File: src/rtl/spi_master_param.sv
`timescale 1ns/1ps
// Parametrised full-duplex SPI master with CPOL/CPHA modes, bit ordering and multiple chip selects.
// One clock domain; every SPI pin and handshake output comes straight from a flop.
module spi_master_param #(
  parameter  int unsigned DATA_W   = 8,
  parameter  int unsigned CS_NUM   = 1,
  parameter  int unsigned DIV_W    = 8,
  localparam int unsigned CS_SEL_W = (CS_NUM > 1) ? $clog2(CS_NUM) : 1
) (
  input  logic                clk,
  input  logic                rst_n,
  input  logic [DIV_W-1:0]    sclk_divider,
  input  logic                cpol,
  input  logic                cpha,
  input  logic                lsb_first,
  input  logic [CS_SEL_W-1:0] cs_sel,
  input  logic                start,
  input  logic [DATA_W-1:0]   tx_data,
  output logic                busy,
  output logic                done,
  output logic [DATA_W-1:0]   rx_data,
  input  logic                SPI_miso,
  output logic                SPI_mosi,
  output logic                SPI_sclk,
  output logic [CS_NUM-1:0]   SPI_csn
);

  localparam int unsigned EDGES  = 2 * DATA_W;
  localparam int unsigned EDGE_W = $clog2(EDGES + 1);

  typedef enum logic [2:0] {
    S_IDLE,
    S_CS_SETUP,
    S_TRANSFER,
    S_CS_HOLD,
    S_DONE
  } state_e;

  state_e            state_q, state_d;
  logic [DIV_W-1:0]  div_q, div_d;
  logic [DIV_W-1:0]  div_cnt_q, div_cnt_d;
  logic [EDGE_W-1:0] edge_cnt_q, edge_cnt_d;
  logic              cpol_q, cpol_d;
  logic              cpha_q, cpha_d;
  logic              lsb_first_q, lsb_first_d;
  logic [DATA_W-1:0] tx_sr_q, tx_sr_d;
  logic [DATA_W-1:0] rx_sr_q, rx_sr_d;
  logic [DATA_W-1:0] rx_data_q, rx_data_d;
  logic              busy_q, busy_d;
  logic              done_q, done_d;
  logic              mosi_q, mosi_d;
  logic              sclk_q, sclk_d;
  logic [CS_NUM-1:0] csn_q, csn_d;

  logic              period_end_c;
  logic              edge_now_c;
  logic              sample_edge_c;
  logic              last_edge_c;
  logic [DATA_W-1:0] tx_ordered_c;
  logic [CS_NUM-1:0] cs_decode_c;

  function automatic logic [DATA_W-1:0] bit_reverse(input logic [DATA_W-1:0] v);
    logic [DATA_W-1:0] r;
    for (int unsigned i = 0; i < DATA_W; i++) begin
      r[i] = v[DATA_W-1-i];
    end
    return r;
  endfunction

  // Both shift registers always move MSB-first; LSB-first is handled by reversing at the ends.
  assign tx_ordered_c  = lsb_first ? bit_reverse(tx_data) : tx_data;
  assign period_end_c  = (div_cnt_q == div_q);
  // edge_cnt_q counts completed edges, so an even count means the next edge is a leading one
  assign sample_edge_c = edge_cnt_q[0] ^ ~cpha_q;
  assign last_edge_c   = (edge_cnt_q == EDGE_W'(EDGES - 1));
  assign edge_now_c    = period_end_c &&
                         ((state_q == S_CS_SETUP) ||
                          ((state_q == S_TRANSFER) && (edge_cnt_q != EDGE_W'(EDGES))));

  // Out-of-range selects leave every chip select deasserted.
  always_comb begin
    cs_decode_c = '1;
    for (int unsigned i = 0; i < CS_NUM; i++) begin
      if (cs_sel == CS_SEL_W'(i)) begin
        cs_decode_c[i] = 1'b0;
      end
    end
  end

  always_comb begin
    state_d     = state_q;
    div_d       = div_q;
    edge_cnt_d  = edge_cnt_q;
    cpol_d      = cpol_q;
    cpha_d      = cpha_q;
    lsb_first_d = lsb_first_q;
    tx_sr_d     = tx_sr_q;
    rx_sr_d     = rx_sr_q;
    rx_data_d   = rx_data_q;
    busy_d      = busy_q;
    done_d      = 1'b0;
    mosi_d      = mosi_q;
    sclk_d      = sclk_q;
    csn_d       = csn_q;
    div_cnt_d   = period_end_c ? '0 : div_cnt_q + DIV_W'(1);

    unique case (state_q)
      S_IDLE: begin
        div_cnt_d = '0;
        sclk_d    = cpol;
        mosi_d    = 1'b0;
        csn_d     = '1;
        if (start) begin
          state_d     = S_CS_SETUP;
          busy_d      = 1'b1;
          div_d       = sclk_divider;
          cpol_d      = cpol;
          cpha_d      = cpha;
          lsb_first_d = lsb_first;
          edge_cnt_d  = '0;
          rx_sr_d     = '0;
          csn_d       = cs_decode_c;
          if (cpha) begin
            tx_sr_d = tx_ordered_c;
          end else begin
            mosi_d  = tx_ordered_c[DATA_W-1];
            tx_sr_d = {tx_ordered_c[DATA_W-2:0], 1'b0};
          end
        end
      end
      S_CS_SETUP: begin
        if (period_end_c) begin
          state_d = S_TRANSFER;
        end
      end
      S_TRANSFER: begin
        if (period_end_c && (edge_cnt_q == EDGE_W'(EDGES))) begin
          state_d = S_CS_HOLD;
        end
      end
      S_CS_HOLD: begin
        sclk_d = cpol_q;
        if (period_end_c) begin
          state_d   = S_DONE;
          csn_d     = '1;
          done_d    = 1'b1;
          rx_data_d = lsb_first_q ? bit_reverse(rx_sr_q) : rx_sr_q;
        end
      end
      S_DONE: begin
        state_d   = S_IDLE;
        busy_d    = 1'b0;
        mosi_d    = 1'b0;
        div_cnt_d = '0;
      end
      default: begin
        state_d = S_IDLE;
      end
    endcase

    // SCLK edge: sample MISO on the sample edge, otherwise present the next TX bit.
    if (edge_now_c) begin
      sclk_d     = ~sclk_q;
      edge_cnt_d = edge_cnt_q + EDGE_W'(1);
      if (sample_edge_c) begin
        rx_sr_d = {rx_sr_q[DATA_W-2:0], SPI_miso};
      end else if (!last_edge_c) begin
        mosi_d  = tx_sr_q[DATA_W-1];
        tx_sr_d = {tx_sr_q[DATA_W-2:0], 1'b0};
      end
    end
  end

  always_ff @(posedge clk or negedge rst_n) begin
    if (!rst_n) begin
      state_q     <= S_IDLE;
      div_q       <= '0;
      div_cnt_q   <= '0;
      edge_cnt_q  <= '0;
      cpol_q      <= 1'b0;
      cpha_q      <= 1'b0;
      lsb_first_q <= 1'b0;
      tx_sr_q     <= '0;
      rx_sr_q     <= '0;
      rx_data_q   <= '0;
      busy_q      <= 1'b0;
      done_q      <= 1'b0;
      mosi_q      <= 1'b0;
      sclk_q      <= 1'b0;
      csn_q       <= '1;
    end else begin
      state_q     <= state_d;
      div_q       <= div_d;
      div_cnt_q   <= div_cnt_d;
      edge_cnt_q  <= edge_cnt_d;
      cpol_q      <= cpol_d;
      cpha_q      <= cpha_d;
      lsb_first_q <= lsb_first_d;
      tx_sr_q     <= tx_sr_d;
      rx_sr_q     <= rx_sr_d;
      rx_data_q   <= rx_data_d;
      busy_q      <= busy_d;
      done_q      <= done_d;
      mosi_q      <= mosi_d;
      sclk_q      <= sclk_d;
      csn_q       <= csn_d;
    end
  end

  assign busy     = busy_q;
  assign done     = done_q;
  assign rx_data  = rx_data_q;
  assign SPI_mosi = mosi_q;
  assign SPI_sclk = sclk_q;
  assign SPI_csn  = csn_q;

endmodule

File: config.mk
export PLATFORM = ihp-sg13g2
export DESIGN_NAME = spi_master_param
export DESIGN_NICKNAME = d
export VERILOG_FILES = /design/src/rtl/spi_master_param.sv
export SDC_FILE = /design/constraint.sdc
export NUM_CORES = 1
export LEC_CHECK = 0
export ABC_AREA = 1
export BUFFER_PORTS_ARGS = -buffer_cell sg13g2_buf_2
export CAP_MARGIN = 10
export CORE_UTILIZATION = 55
export CTS_BUF_LIST = sg13g2_buf_4 sg13g2_buf_8 sg13g2_buf_16
export CTS_CLUSTER_DIAMETER = 30
export CTS_CLUSTER_SIZE = 6
export DETAILED_ROUTE_END_ITERATION = 16
export PLACE_DENSITY_LB_ADDON = 0.05
export SYNTH_ARGS = -nofsm -noshare
export SYNTH_HDL_FRONTEND = slang
export SYNTH_SLANG_ARGS = --single-unit
File: constraint.sdc
create_clock -name clk -period 3.51 [get_ports clk]
set_clock_uncertainty 0.05 [all_clocks]
set_input_delay 0.351 -clock clk [delete_from_list [all_inputs] [get_ports clk]]
set_output_delay 0.351 -clock clk [all_outputs]
set_load 0.02 [all_outputs]
* Yosys cells after proc, flatten, opt, wreduce, memory -nomap -nowiden
Index checks and enable logic that the tools add are counted.
** Storage, ports and cells
- Register bits after elaboration :: 56
- Output and inout bits :: 13
- Word-level logic and storage cells :: 87
** Cells by class
- Add/subtract/negate cells :: 2
- Eq/ne operators :: 12
- Muxes and demuxes :: 38
- Bitwise operators :: 3
- Reductions and logical operators :: 17
** Operators by type and width (count)
- $mux W8 :: 14
- $mux W5 :: 3
- $mux W1 :: 12
- $mux W3 :: 4
- $pmux W3 S4 :: 1
- $reduce_and A2 Y1 :: 5
- $add A8 B1 Y8 const B :: 1
- $eq A8 B8 Y1 :: 1
- $pmux W1 S2 :: 4
- $reduce_bool A2 Y1 :: 4
- $eq A3 B2 Y1 const B :: 2
- $ne A2 B2 Y1 const B :: 3
- $add A5 B1 Y5 const B :: 1
- $eq A5 B4 Y1 const B :: 1
- $eq A5 B5 Y1 const B :: 1
- $ne A5 B5 Y1 const B :: 1
- $reduce_and A4 Y1 :: 1
- $eq A3 B1 Y1 const B :: 1
- $eq A3 B3 Y1 const B :: 1
- $logic_and A1 B1 Y1 :: 3
- $logic_not A3 Y1 :: 1
- $reduce_bool A3 Y1 :: 1
- $ne A2 B1 Y1 const B :: 1
- $not A1 Y1 :: 2
- other kinds (3) :: 3

* Depth between registers and ports, before layout
Gate-level depths: netlist (run 1).
- Depth after elaboration :: 7
- Depth in mapped cells :: 11

* Worst setup path after synthesis (run 1)
No wires, ideal clock.
- Kind :: input to register
- From :: in lsb_first
- To :: reg tx_sr_q[3]
- Arrival time :: 0.967 ns
- Data required time :: 3.342 ns
- Setup slack :: 2.376 ns
- Stages on the path :: 8
- Path buffers :: 2
- Cell sequence :: buf_1 buf_1 nand2_1 o21ai_1 a22oi_1 nand2_1 nand2_1 nand2_1
** Between the ends
- Word-level cells in the longest chain between the ends :: 7
** Ends and longest elaborated chain
- start, declared :: line 15 : input logic lsb_first,
- $mux W8 * :: line 71 : assign tx_ordered_c = lsb_first ? bit_reverse(tx_data) : tx_data;
- $mux W8 * :: line 123 : if (cpha) begin
- $mux W8 * :: line 113 : if (start) begin
- $mux W8 * :: line 107 : unique case (state_q)
- $mux W8 :: line 167 : end else if (!last_edge_c) begin
- $mux W8 :: line 165 : if (sample_edge_c) begin
- $mux W8 * :: line 162 : if (edge_now_c) begin
- end signal, assigned :: line 199 : tx_sr_q <= tx_sr_d;
- end, declared :: line 46 : logic [DATA_W-1:0] tx_sr_q, tx_sr_d;
Every way passes the cells marked *; elsewhere a longest branch is shown, timed or not.
A chain may end at the register's enable or synchronous reset.

* Final worst setup path (run 1)
- From :: reg state_q[0]
- To :: reg div_q[4]
** Between the ends
- Word-level cells in the longest chain between the ends :: 2
** Ends and longest elaborated chain
- start, declared :: line 39 : state_e state_q, state_d;
- start signal, assigned :: line 192 : state_q <= state_d;
- $logic_not A3 Y1 :: line 107
- $reduce_and A2 Y1 (no line)
- end signal, assigned :: line 193 : div_q <= div_d;
- end, declared :: line 40 : logic [DIV_W-1:0] div_q, div_d;
Every way passes these cells.

==> results of run 1 <==
final timing paths:
path,from,end,cells past startpoint
hold / removal,SPI_miso,rx_sr_q[0],3
min in group asynchronous,rst_n,cpol_q,1
setup reg to reg,state_q[0],div_q[4],8
hold reg to reg,SPI_csn,SPI_csn,2
setup / recovery,state_q[0],div_q[4],8
max in group asynchronous,rst_n,div_cnt_q[5],4
worst min-delay path, cell delays in order:
cell and delay, ns:
buf_2 0.06, nand2_1 0.04, o21ai_1 0.04
stage by stage:
step           hold WS [ns]  power (mW)
2_1_floorplan         0.217        1.55
3_3_place_gp          0.229        1.68
3_5_place_dp          0.231        1.69
4_1_cts               0.228        1.91
5_1_grt               0.227        2.01
6_report              0.238        1.90
power by group through the flow:
| stage | registers, mW | clock network, mW | logic (mW) |
|---|---|---|---|
| CTS | 1.18 | 0.231 | 0.498 |
| finish | 1.18 | 0.224 | 0.494 |
| global placement | 1.19 | 0 | 0.490 |
| detailed placement | 1.20 | 0 | 0.493 |
| floorplan | 1.19 | 0 | 0.361 |
| global route | 1.20 | 0.252 | 0.560 |
sequential cells by signal, summed over array words and instances (netlist names):
name / cells
rx_data: 8
tx_sr_q: 8
lsb_first_q: 1
div_cnt_q: 8
div_q: 8
edge_cnt_q: 5
done: 1
cpol_q: 1
SPI_mosi: 1
rx_sr_q: 8
SPI_csn: 1
busy: 1
cpha_q: 1
SPI_sclk: 1
state_q: 3
logic make-up (layout without fill, tap and decap cells):
family | Yosys count | after routing | share of synthesized area, %
flops | 56 | 56 | 51.7
mux | 14 | 14 | 4.79
simple gates | 148 | 148 | 22.8
xor+xnor | 16 | 16 | 4.38
buf+inv | 43 | 102 | 6.23
compound gates | 54 | 54 | 10.1
layer usage:
layer | vias to the layer above | routed length (µm) | track usage [%]
Metal5 | - | 0 | 0
Metal4 | 0 | 128 | 0
Metal3 | 19 | 3800 | 11.0
Metal2 | 999 | 4480 | 17.8
Metal1 | 1245 | - | -
cells in the final DEF (no fill, tap or decap):
cell type,synthesis,final
inv_1,31,31
nor2_2,4,4
buf_4,3,9
nor3_2,1,1
nand3b_1,1,1
xor2_1,5,5
a21oi_1,14,14
a21oi_2,1,1
buf_1,4,26
nor2_1,33,33
buf_2,2,36
a22oi_1,11,11
dfrbpq_1,56,56
a21o_1,5,5
nand2_1,65,65
xnor2_1,11,11
or2_1,1,1
o21ai_1,23,23
nand2_2,7,7
mux2_1,14,14
nand2b_1,2,2
nand4_1,1,1
nor3_1,7,7
nor2b_1,4,4
nand3_1,19,19
nor2b_2,3,3
area by class of cell:
class | instances | area, µm²
inverter | 31 | 169
clock buffer | 9 | 131
sequential | 56 | 2740
timing repair buffer | 62 | 515
fill | 493 | 3470
multi-input combinational | 232 | 2230
==> results.json, run 1 <==
{
  "status": "completed",
  "start_util_pct": 57.3,
  "drt-initial-drc-count": 167,
  "netlist_area_um2": 5300,
  "critical_path_buf_inv_count": 4,
  "cts_tree": "built",
  "grt_pass1_wl_mm": 14.1,
  "final-setup-viol-count": 0,
  "area_delta_synth_final_pct": 9.14,
  "required_ns": 3.58,
  "postPlaceCellArea_um2": 5660,
  "power.leakage_nw": 241,
  "hold_buffers": 0,
  "num_rows": 25,
  "worst_setup_path_start_kind": "flip-flop",
  "cp-end-kind": "flip-flop",
  "wl_per_cell_um": 21.6,
  "relSlewSlack_pct": 90.6,
  "synth_warnings": 1,
  "crit_fanout": 8,
  "synthCells": 331,
  "diodes": 0,
  "insertion_delay_ns": 0.23,
  "hpwl_mm": 6.55,
  "grt_overflow": 0,
  "min_path_type": "input port to flip-flop",
  "layoutNonFillerInstCount": 390,
  "place_congestion": 0.478,
  "die_w_um": 133,
  "fin_crit_ns": 1.53,
  "critical-path-max-stage-delay_ns": 0.21,
  "peakVddDrop_uv": 4780,
  "dp.cells": 381,
  "path_common_cell": "buf_1",
  "worstSetupPathType": "flip-flop to flip-flop",
  "cts_root_buffer": "buf_4",
  "fin_area_um2": 5790,
  "grtUsageTotal_pct": 7.01,
  "dieArea_um2": 17700,
  "maxSlewViolCount": 0,
  "synth_area_leaders": "dfrbpq_1 52%, nand2_1 8.9%, mux2_1 4.8%",
  "path_cells": "inv_1 -> nand2_2 -> nor2_2 -> nand2_2 -> buf_1 -> buf_1 -> buf_1 -> mux2_1",
  "firstDrtPassIters": 4,
  "yosysSeqAreaShare_pct": 51.7,
  "drv_cap": 0,
  "die_h_um": 133,
  "nWellTaps": 0,
  "antenna_found_initial": 0,
  "yosysUniqueCellTypes": 27,
  "numCtsBuffers": 9,
  "cts_setup_buffers": 0,
  "crit_family": "buffers and inverters",
  "drive_above_1_share_pct": 15.6,
  "comb_power_share_pct": 26.0,
  "internal_power_mw": 1.42,
  "fmax_mhz": 653,
  "avgViaCountPerCell": 5.80,
  "worst_pin_slew_ns": 0.235,
  "drc_errors": 0,
  "syn_nets": 355,
  "fanout_violations": 0,
  "via_count": 2263,
  "cts_max_level": 3,
  "final_core_util_pct": 62.5,
  "drtAntennaViolNets": 0,
  "yosys-top-cells-count": "65 x nand2_1, 56 x dfrbpq_1, 33 x nor2_1",
  "totalWireLength_mm": 8.41,
  "r2r_slack_ns": 1.98,
  "cts_max_path_buffers": 2,
  "p_switching_uw": 481,
  "cp_slowest_cell": "dfrbpq_1",
  "dp_slack_ns": 2.00,
  "sequentialPowerShare_pct": 62.2,
  "port_buffers": 36,
  "clkTransAtPathRegs_ns": 0.05,
  "setup_ws_ns": 1.98,
  "grt_max_degree": 9,
  "yosysMostFrequentCell": "nand2_1",
  "syn_area_per_cell_um2": 16.0,
  "io_pins": 37,
  "nNetsFinal": 416,
  "hold_violations": 0,
  "powerDensity_nw_per_um2": 328,
  "pwr-share-clk_pct": 11.8,
  "ys_ff_latch": 56,
  "rsz0062_at_grt": "no",
  "critPathArrivalTime_ns": 1.60,
  "fin_crit_sh_pct": 43.6,
  "core-area_um2": 9250,
  "clock_sinks": 56,
  "grt_pass1_vias": 2362,
  "finalSetupTns_ns": 0,
  "yosys.area.top_type": "dfrbpq_1",
  "cts_resized": 0,
  "synth_top_area_share_pct": 51.7,
  "yosys_most_used_dff": "dfrbpq_1",
  "p_sw_share_pct": 25.3
}
No activity file was read; power rests on OpenSTA's default activity.
==> run 2, diff against run 1 <==
ABC_AREA = 0   (was 1)
clock period = 1.55 ns   (was 3.51 ns; I/O delays follow)
==> results.json, run 2 <==
{
  "syn_area_per_cell_um2": 21.3,
  "antenna_found_initial": 0,
  "cp-end-kind": "flip-flop",
  "synthCells": 254,
  "clkTransAtPathRegs_ns": 0.05,
  "cts_max_path_buffers": 2,
  "diodes": 0,
  "dp.cells": 308,
  "cts_resized": 0,
  "yosys.area.top_type": "dfrbpq_1",
  "hold_buffers": 0,
  "grtUsageTotal_pct": 6.78,
  "yosysSeqAreaShare_pct": 50.8,
  "fin_crit_ns": 1.42,
  "worst_pin_slew_ns": 0.281,
  "critPathArrivalTime_ns": 1.48,
  "wl_metal2_mm": 4.40,
  "yosysUniqueCellTypes": 28,
  "avgViaCountPerCell": 6.30,
  "peakVddDrop_uv": 5200,
  "yosys-top-cells-count": "59 x mux2_1, 56 x dfrbpq_1, 14 x and2_1, 14 x nand4_1, 13 x xor2_1",
  "dieArea_um2": 18000,
  "crit_fanout": 8,
  "start_util_pct": 58.1,
  "final_core_util_pct": 64.3,
  "highest_layer": "Metal5",
  "hold_violations": 0,
  "clock_sinks": 56,
  "p_switching_mw": 1.18,
  "synth_top_area_share_pct": 50.8,
  "io_pins": 37,
  "maxSlewViolCount": 0,
  "fanout_violations": 0,
  "worst_setup_path_start_kind": "flip-flop",
  "yosys_most_used_dff": "dfrbpq_1",
  "grt_pass1_vias": 2236,
  "area_delta_synth_final_pct": 10.7,
  "finalPower_mw": 4.88,
  "fmax_mhz": 703,
  "num_rows": 25,
  "regArea_um2": 2740,
  "final-setup-viol-count": 0,
  "die_w_um": 134,
  "place_congestion": 0.484,
  "grt_max_degree": 9,
  "syn_nets": 278,
  "grt_pass1_wl_mm": 13.6,
  "fin_crit_sh_pct": 91.7,
  "insertion_delay_ns": 0.23,
  "synth_area_leaders": "dfrbpq_1 51%, mux2_1 20%, mux4_1 3.5%",
  "drv_cap": 0,
  "sequentialPowerShare_pct": 60.8,
  "drt-initial-drc-count": 99,
  "wl_metal3_mm": 3.54,
  "cts_max_level": 3,
  "mostFrequentLayoutCells": "59 x mux2_1, 56 x dfrbpq_1, 43 x buf_2",
  "drtAntennaViolNets": 0,
  "status": "completed",
  "relSlewSlack_pct": 88.8,
  "final_common_cell": "mux2_1",
  "ys_ff_latch": 56,
  "cts_root_buffer": "buf_4",
  "required_ns": 1.61,
  "min_path_type": "input port to flip-flop",
  "die_h_um": 134,
  "worstSetupPathType": "flip-flop to flip-flop",
  "netlist_area_um2": 5400,
  "grt_overflow": 0,
  "nNetsFinal": 345,
  "wl_per_cell_um": 25.6,
  "drc_errors": 0,
  "multi_input_area_um2": 2470,
  "layoutNonFillerInstCount": 319,
  "yosysMostFrequentCell": "mux2_1",
  "drive_above_1_share_pct": 17.2,
  "pwr-share-clk_pct": 10.2,
  "cts_tree": "built",
  "nWellTaps": 0,
  "numCtsBuffers": 9,
  "totalWireLength_mm": 8.17,
  "firstDrtPassIters": 4,
  "powerDensity_nw_per_um2": 816,
  "dr_wl_metal4_um": 220,
  "cts_setup_buffers": 0,
  "comb_power_share_pct": 29.0,
  "nFillCells": 463,
  "port_buffers": 36,
  "p_sw_share_pct": 24.2,
  "core-area_um2": 9300,
  "synth_warnings": 1,
  "hpwl_mm": 6.32,
  "via_count": 2009,
  "power.leakage_nw": 241,
  "internal_power_mw": 3.70
}
==> run 2: changes by cell type in the layout (fill, tap and decap cells not counted), moves of 11 or more <==
cell     change
o21ai_1     -17
nor2_1      -28
nand4_1     +13
inv_1       -23
nand2_1     -59
a22oi_1     -11
and2_1      +14
nand3_1     -14
mux2_1      +45
==> run 2: per-stage QoR <==
stage               setup TNS [ns]  instance area, µm²  hold WS [ns]  worst slack (ns)
global route              -0.00464                5980        0.0266          -0.00464
global placement                 0                5830         0.224             0.112
floorplan                        0                5400         0.202             0.330
CTS                              0                5960        0.0482            0.0961
finish                           0                5980        0.0604             0.128
detailed placement               0                5830         0.229             0.126
==> run 2: path summary, 6_finish.rpt <==
path | from | to | slack [ns] | depth (start not counted)
max in group asynchronous | rst_n | div_cnt_q[3] | 0.89 | 3
min in group asynchronous | rst_n | SPI_csn | 0.10 | 1
min | sclk_divider[4] | div_q[4] | 0.06 | 2
min reg2reg | busy | busy | 0.24 | 2
max | state_q[0] | tx_sr_q[3] | 0.13 | 5
max reg2reg | state_q[0] | tx_sr_q[3] | 0.13 | 5
==> run 2: routing by layer <==
metal	GRT usage (%)	vias up
Metal1	-	1097
Metal3	10.3	35
Metal5	0	-
Metal2	17.7	875
Metal4	0	2
==> run 2: power by group through the flow <==
stage	Clock, mW	Combinational, mW	Sequential, mW
2_1_floorplan	0	1.04	2.97
3_3_place_gp	0	1.37	3.00
3_5_place_dp	0	1.39	3.00
4_1_cts	0.521	1.40	2.98
5_1_grt	0.568	1.56	3.03
6_report	0.496	1.41	2.97
==> run 2: layout make-up <==
class                      instances  area share, %
inverter                           8          0.729
timing repair buffer              71           9.93
multi-input combinational        175           41.3
clock buffer                       9           2.19
sequential                        56           45.9
==> run 2: logic make-up after synthesis <==
group	after synthesis	share of synthesized area, %
mux	64	23.4
simple gates	74	13.8
compound gates	19	3.70
buf+inv	23	3.53
xor+xnor	18	4.84
flops	56	50.8
==> run 2: worst max-delay path: stages (launching register included) <==
cell      delay (ns)
dfrbpq_1        0.26
nor4_1          0.09
a221oi_1        0.28
nand4_1         0.24
buf_1           0.21
mux2_1          0.17
==> run 3, diff against run 2 <==
CORE_UTILIZATION = 25   (was 55)
==> results.json, run 3 (synthesized netlist as in run 2, its figures left out) <==
{
  "dp.cells": 315,
  "grt_pass1_vias": 2361,
  "hold_violations": 0,
  "cts_tree": "built",
  "layoutNonFillerInstCount": 324,
  "whs_ns": 0.114,
  "port_buffers": 36,
  "core-area_um2": 21000,
  "fin_crit_sh_pct": 90.9,
  "grt_overflow": 0,
  "via_count": 2064,
  "io_pins": 37,
  "power.leakage_nw": 964,
  "finalSetupTns_ns": 0,
  "antenna_found_initial": 0,
  "relSlewSlack_pct": 89.0,
  "fmax_mhz": 710,
  "area_delta_synth_final_pct": 13.1,
  "dieArea_um2": 33100,
  "clock_sinks": 56,
  "diodes": 0,
  "drtAntennaViolNets": 0,
  "firstDrtPassIters": 4,
  "finalPower_mw": 5.20,
  "drt-initial-drc-count": 80,
  "grt_pass1_wl_mm": 16.0,
  "worst_pin_slew_ns": 0.277,
  "avgViaCountPerCell": 6.37,
  "cts_max_level": 3,
  "drive_above_1_share_pct": 17.0,
  "final_common_cell": "mux2_1",
  "crit_fanout": 6,
  "required_ns": 1.56,
  "status": "completed",
  "start_util_pct": 25.7,
  "mostFrequentLayoutCells": "59 x mux2_1, 56 x dfrbpq_1, 42 x buf_2",
  "wl_per_cell_um": 31.7,
  "worstSetupPathType": "flip-flop to flip-flop",
  "fanout_violations": 0,
  "grtUsageTotal_pct": 4.41,
  "worst_setup_path_start_kind": "flip-flop",
  "drc_errors": 0,
  "fin_crit_ns": 1.41,
  "numCtsBuffers": 9,
  "rsz0062_at_grt": "no",
  "nNetsFinal": 350,
  "hpwl_mm": 7.73,
  "peakVddDrop_uv": 6550,
  "totalWireLength_mm": 10.3,
  "critPathArrivalTime_ns": 1.42,
  "cts_setup_buffers": 0,
  "cts_root_buffer": "buf_8",
  "grt_max_degree": 9,
  "postPlaceCellArea_um2": 5890,
  "insertion_delay_ns": 0.18,
  "final-setup-viol-count": 0,
  "cts_max_path_buffers": 2,
  "die_w_um": 182,
  "fin_area_um2": 6110,
  "nWellTaps": 0,
  "min_path_type": "input port to flip-flop",
  "num_rows": 38,
  "clkTransAtPathRegs_ns": 0.03,
  "powerDensity_nw_per_um2": 851,
  "maxSlewViolCount": 0,
  "drv_cap": 0,
  "nFillCells": 1401,
  "die_h_um": 182,
  "place_congestion": 0.476,
  "cp-end-kind": "flip-flop"
}
==> run 3: cell types whose count changed in the layout (fill, tap and decap cells not counted) <==
cell / delta
buf_2: -1
buf_4: -9
buf_1: +5
buf_8: +10
==> run 3: layout make-up <==
class	count	area, µm²	share of cell area, %
Clock buffer	9	212	3.47
Inverter	8	43.5	0.713
Multi-Input combinational cell	175	2470	40.4
Sequential cell	56	2740	44.9
Timing Repair Buffer	76	644	10.5
==> run 3: critical path, cell delays in order (launching register included) <==
cell      delay [ns]
dfrbpq_1        0.23
xor2_1          0.13
nor4_2          0.20
buf_2           0.16
buf_1           0.15
buf_1           0.17
nand4_1         0.14
nand4_1         0.07
==> run 3: report_power, final <==
part / switching [mW] / internal (mW)
logic: 0.654 / 0.782
clock network: 0.360 / 0.428
registers: 0.267 / 2.71
==> run 3: per-stage QoR <==
step           utilization [%]  worst slack [ns]
2_1_floorplan                -             0.330
3_3_place_gp              28.0            0.0828
3_5_place_dp              28.0            0.0962
4_1_cts                   29.0            0.0772
5_1_grt                   29.1           0.00179
6_report                  29.1             0.141
==> run 3: layer usage <==
layer	track usage, %	wire length [µm]
Metal5	0	0
Metal4	0	17
Metal3	7.68	5100
Metal2	10.2	5160
==> run 3: final timing paths <==
kind / from / end / slack (ns) / cells after the start
min in group asynchronous: rst_n / rx_sr_q[4] / 0.19 / 1
worst max register to register: div_cnt_q[0] / edge_cnt_q[1] / 0.14 / 7
worst max-delay path: div_cnt_q[0] / edge_cnt_q[1] / 0.14 / 7
worst min-delay path: sclk_divider[2] / div_q[2] / 0.11 / 2
worst min register to register: busy / busy / 0.24 / 2
max in group asynchronous: rst_n / div_q[3] / 0.79 / 3
==> run 3: what timing repair did <==
item                                    CTS  global route
gates resized for setup                   0             1
endpoints found under the setup margin    0            15
hold buffers                              0             0
hold endpoints to repair                  0             0
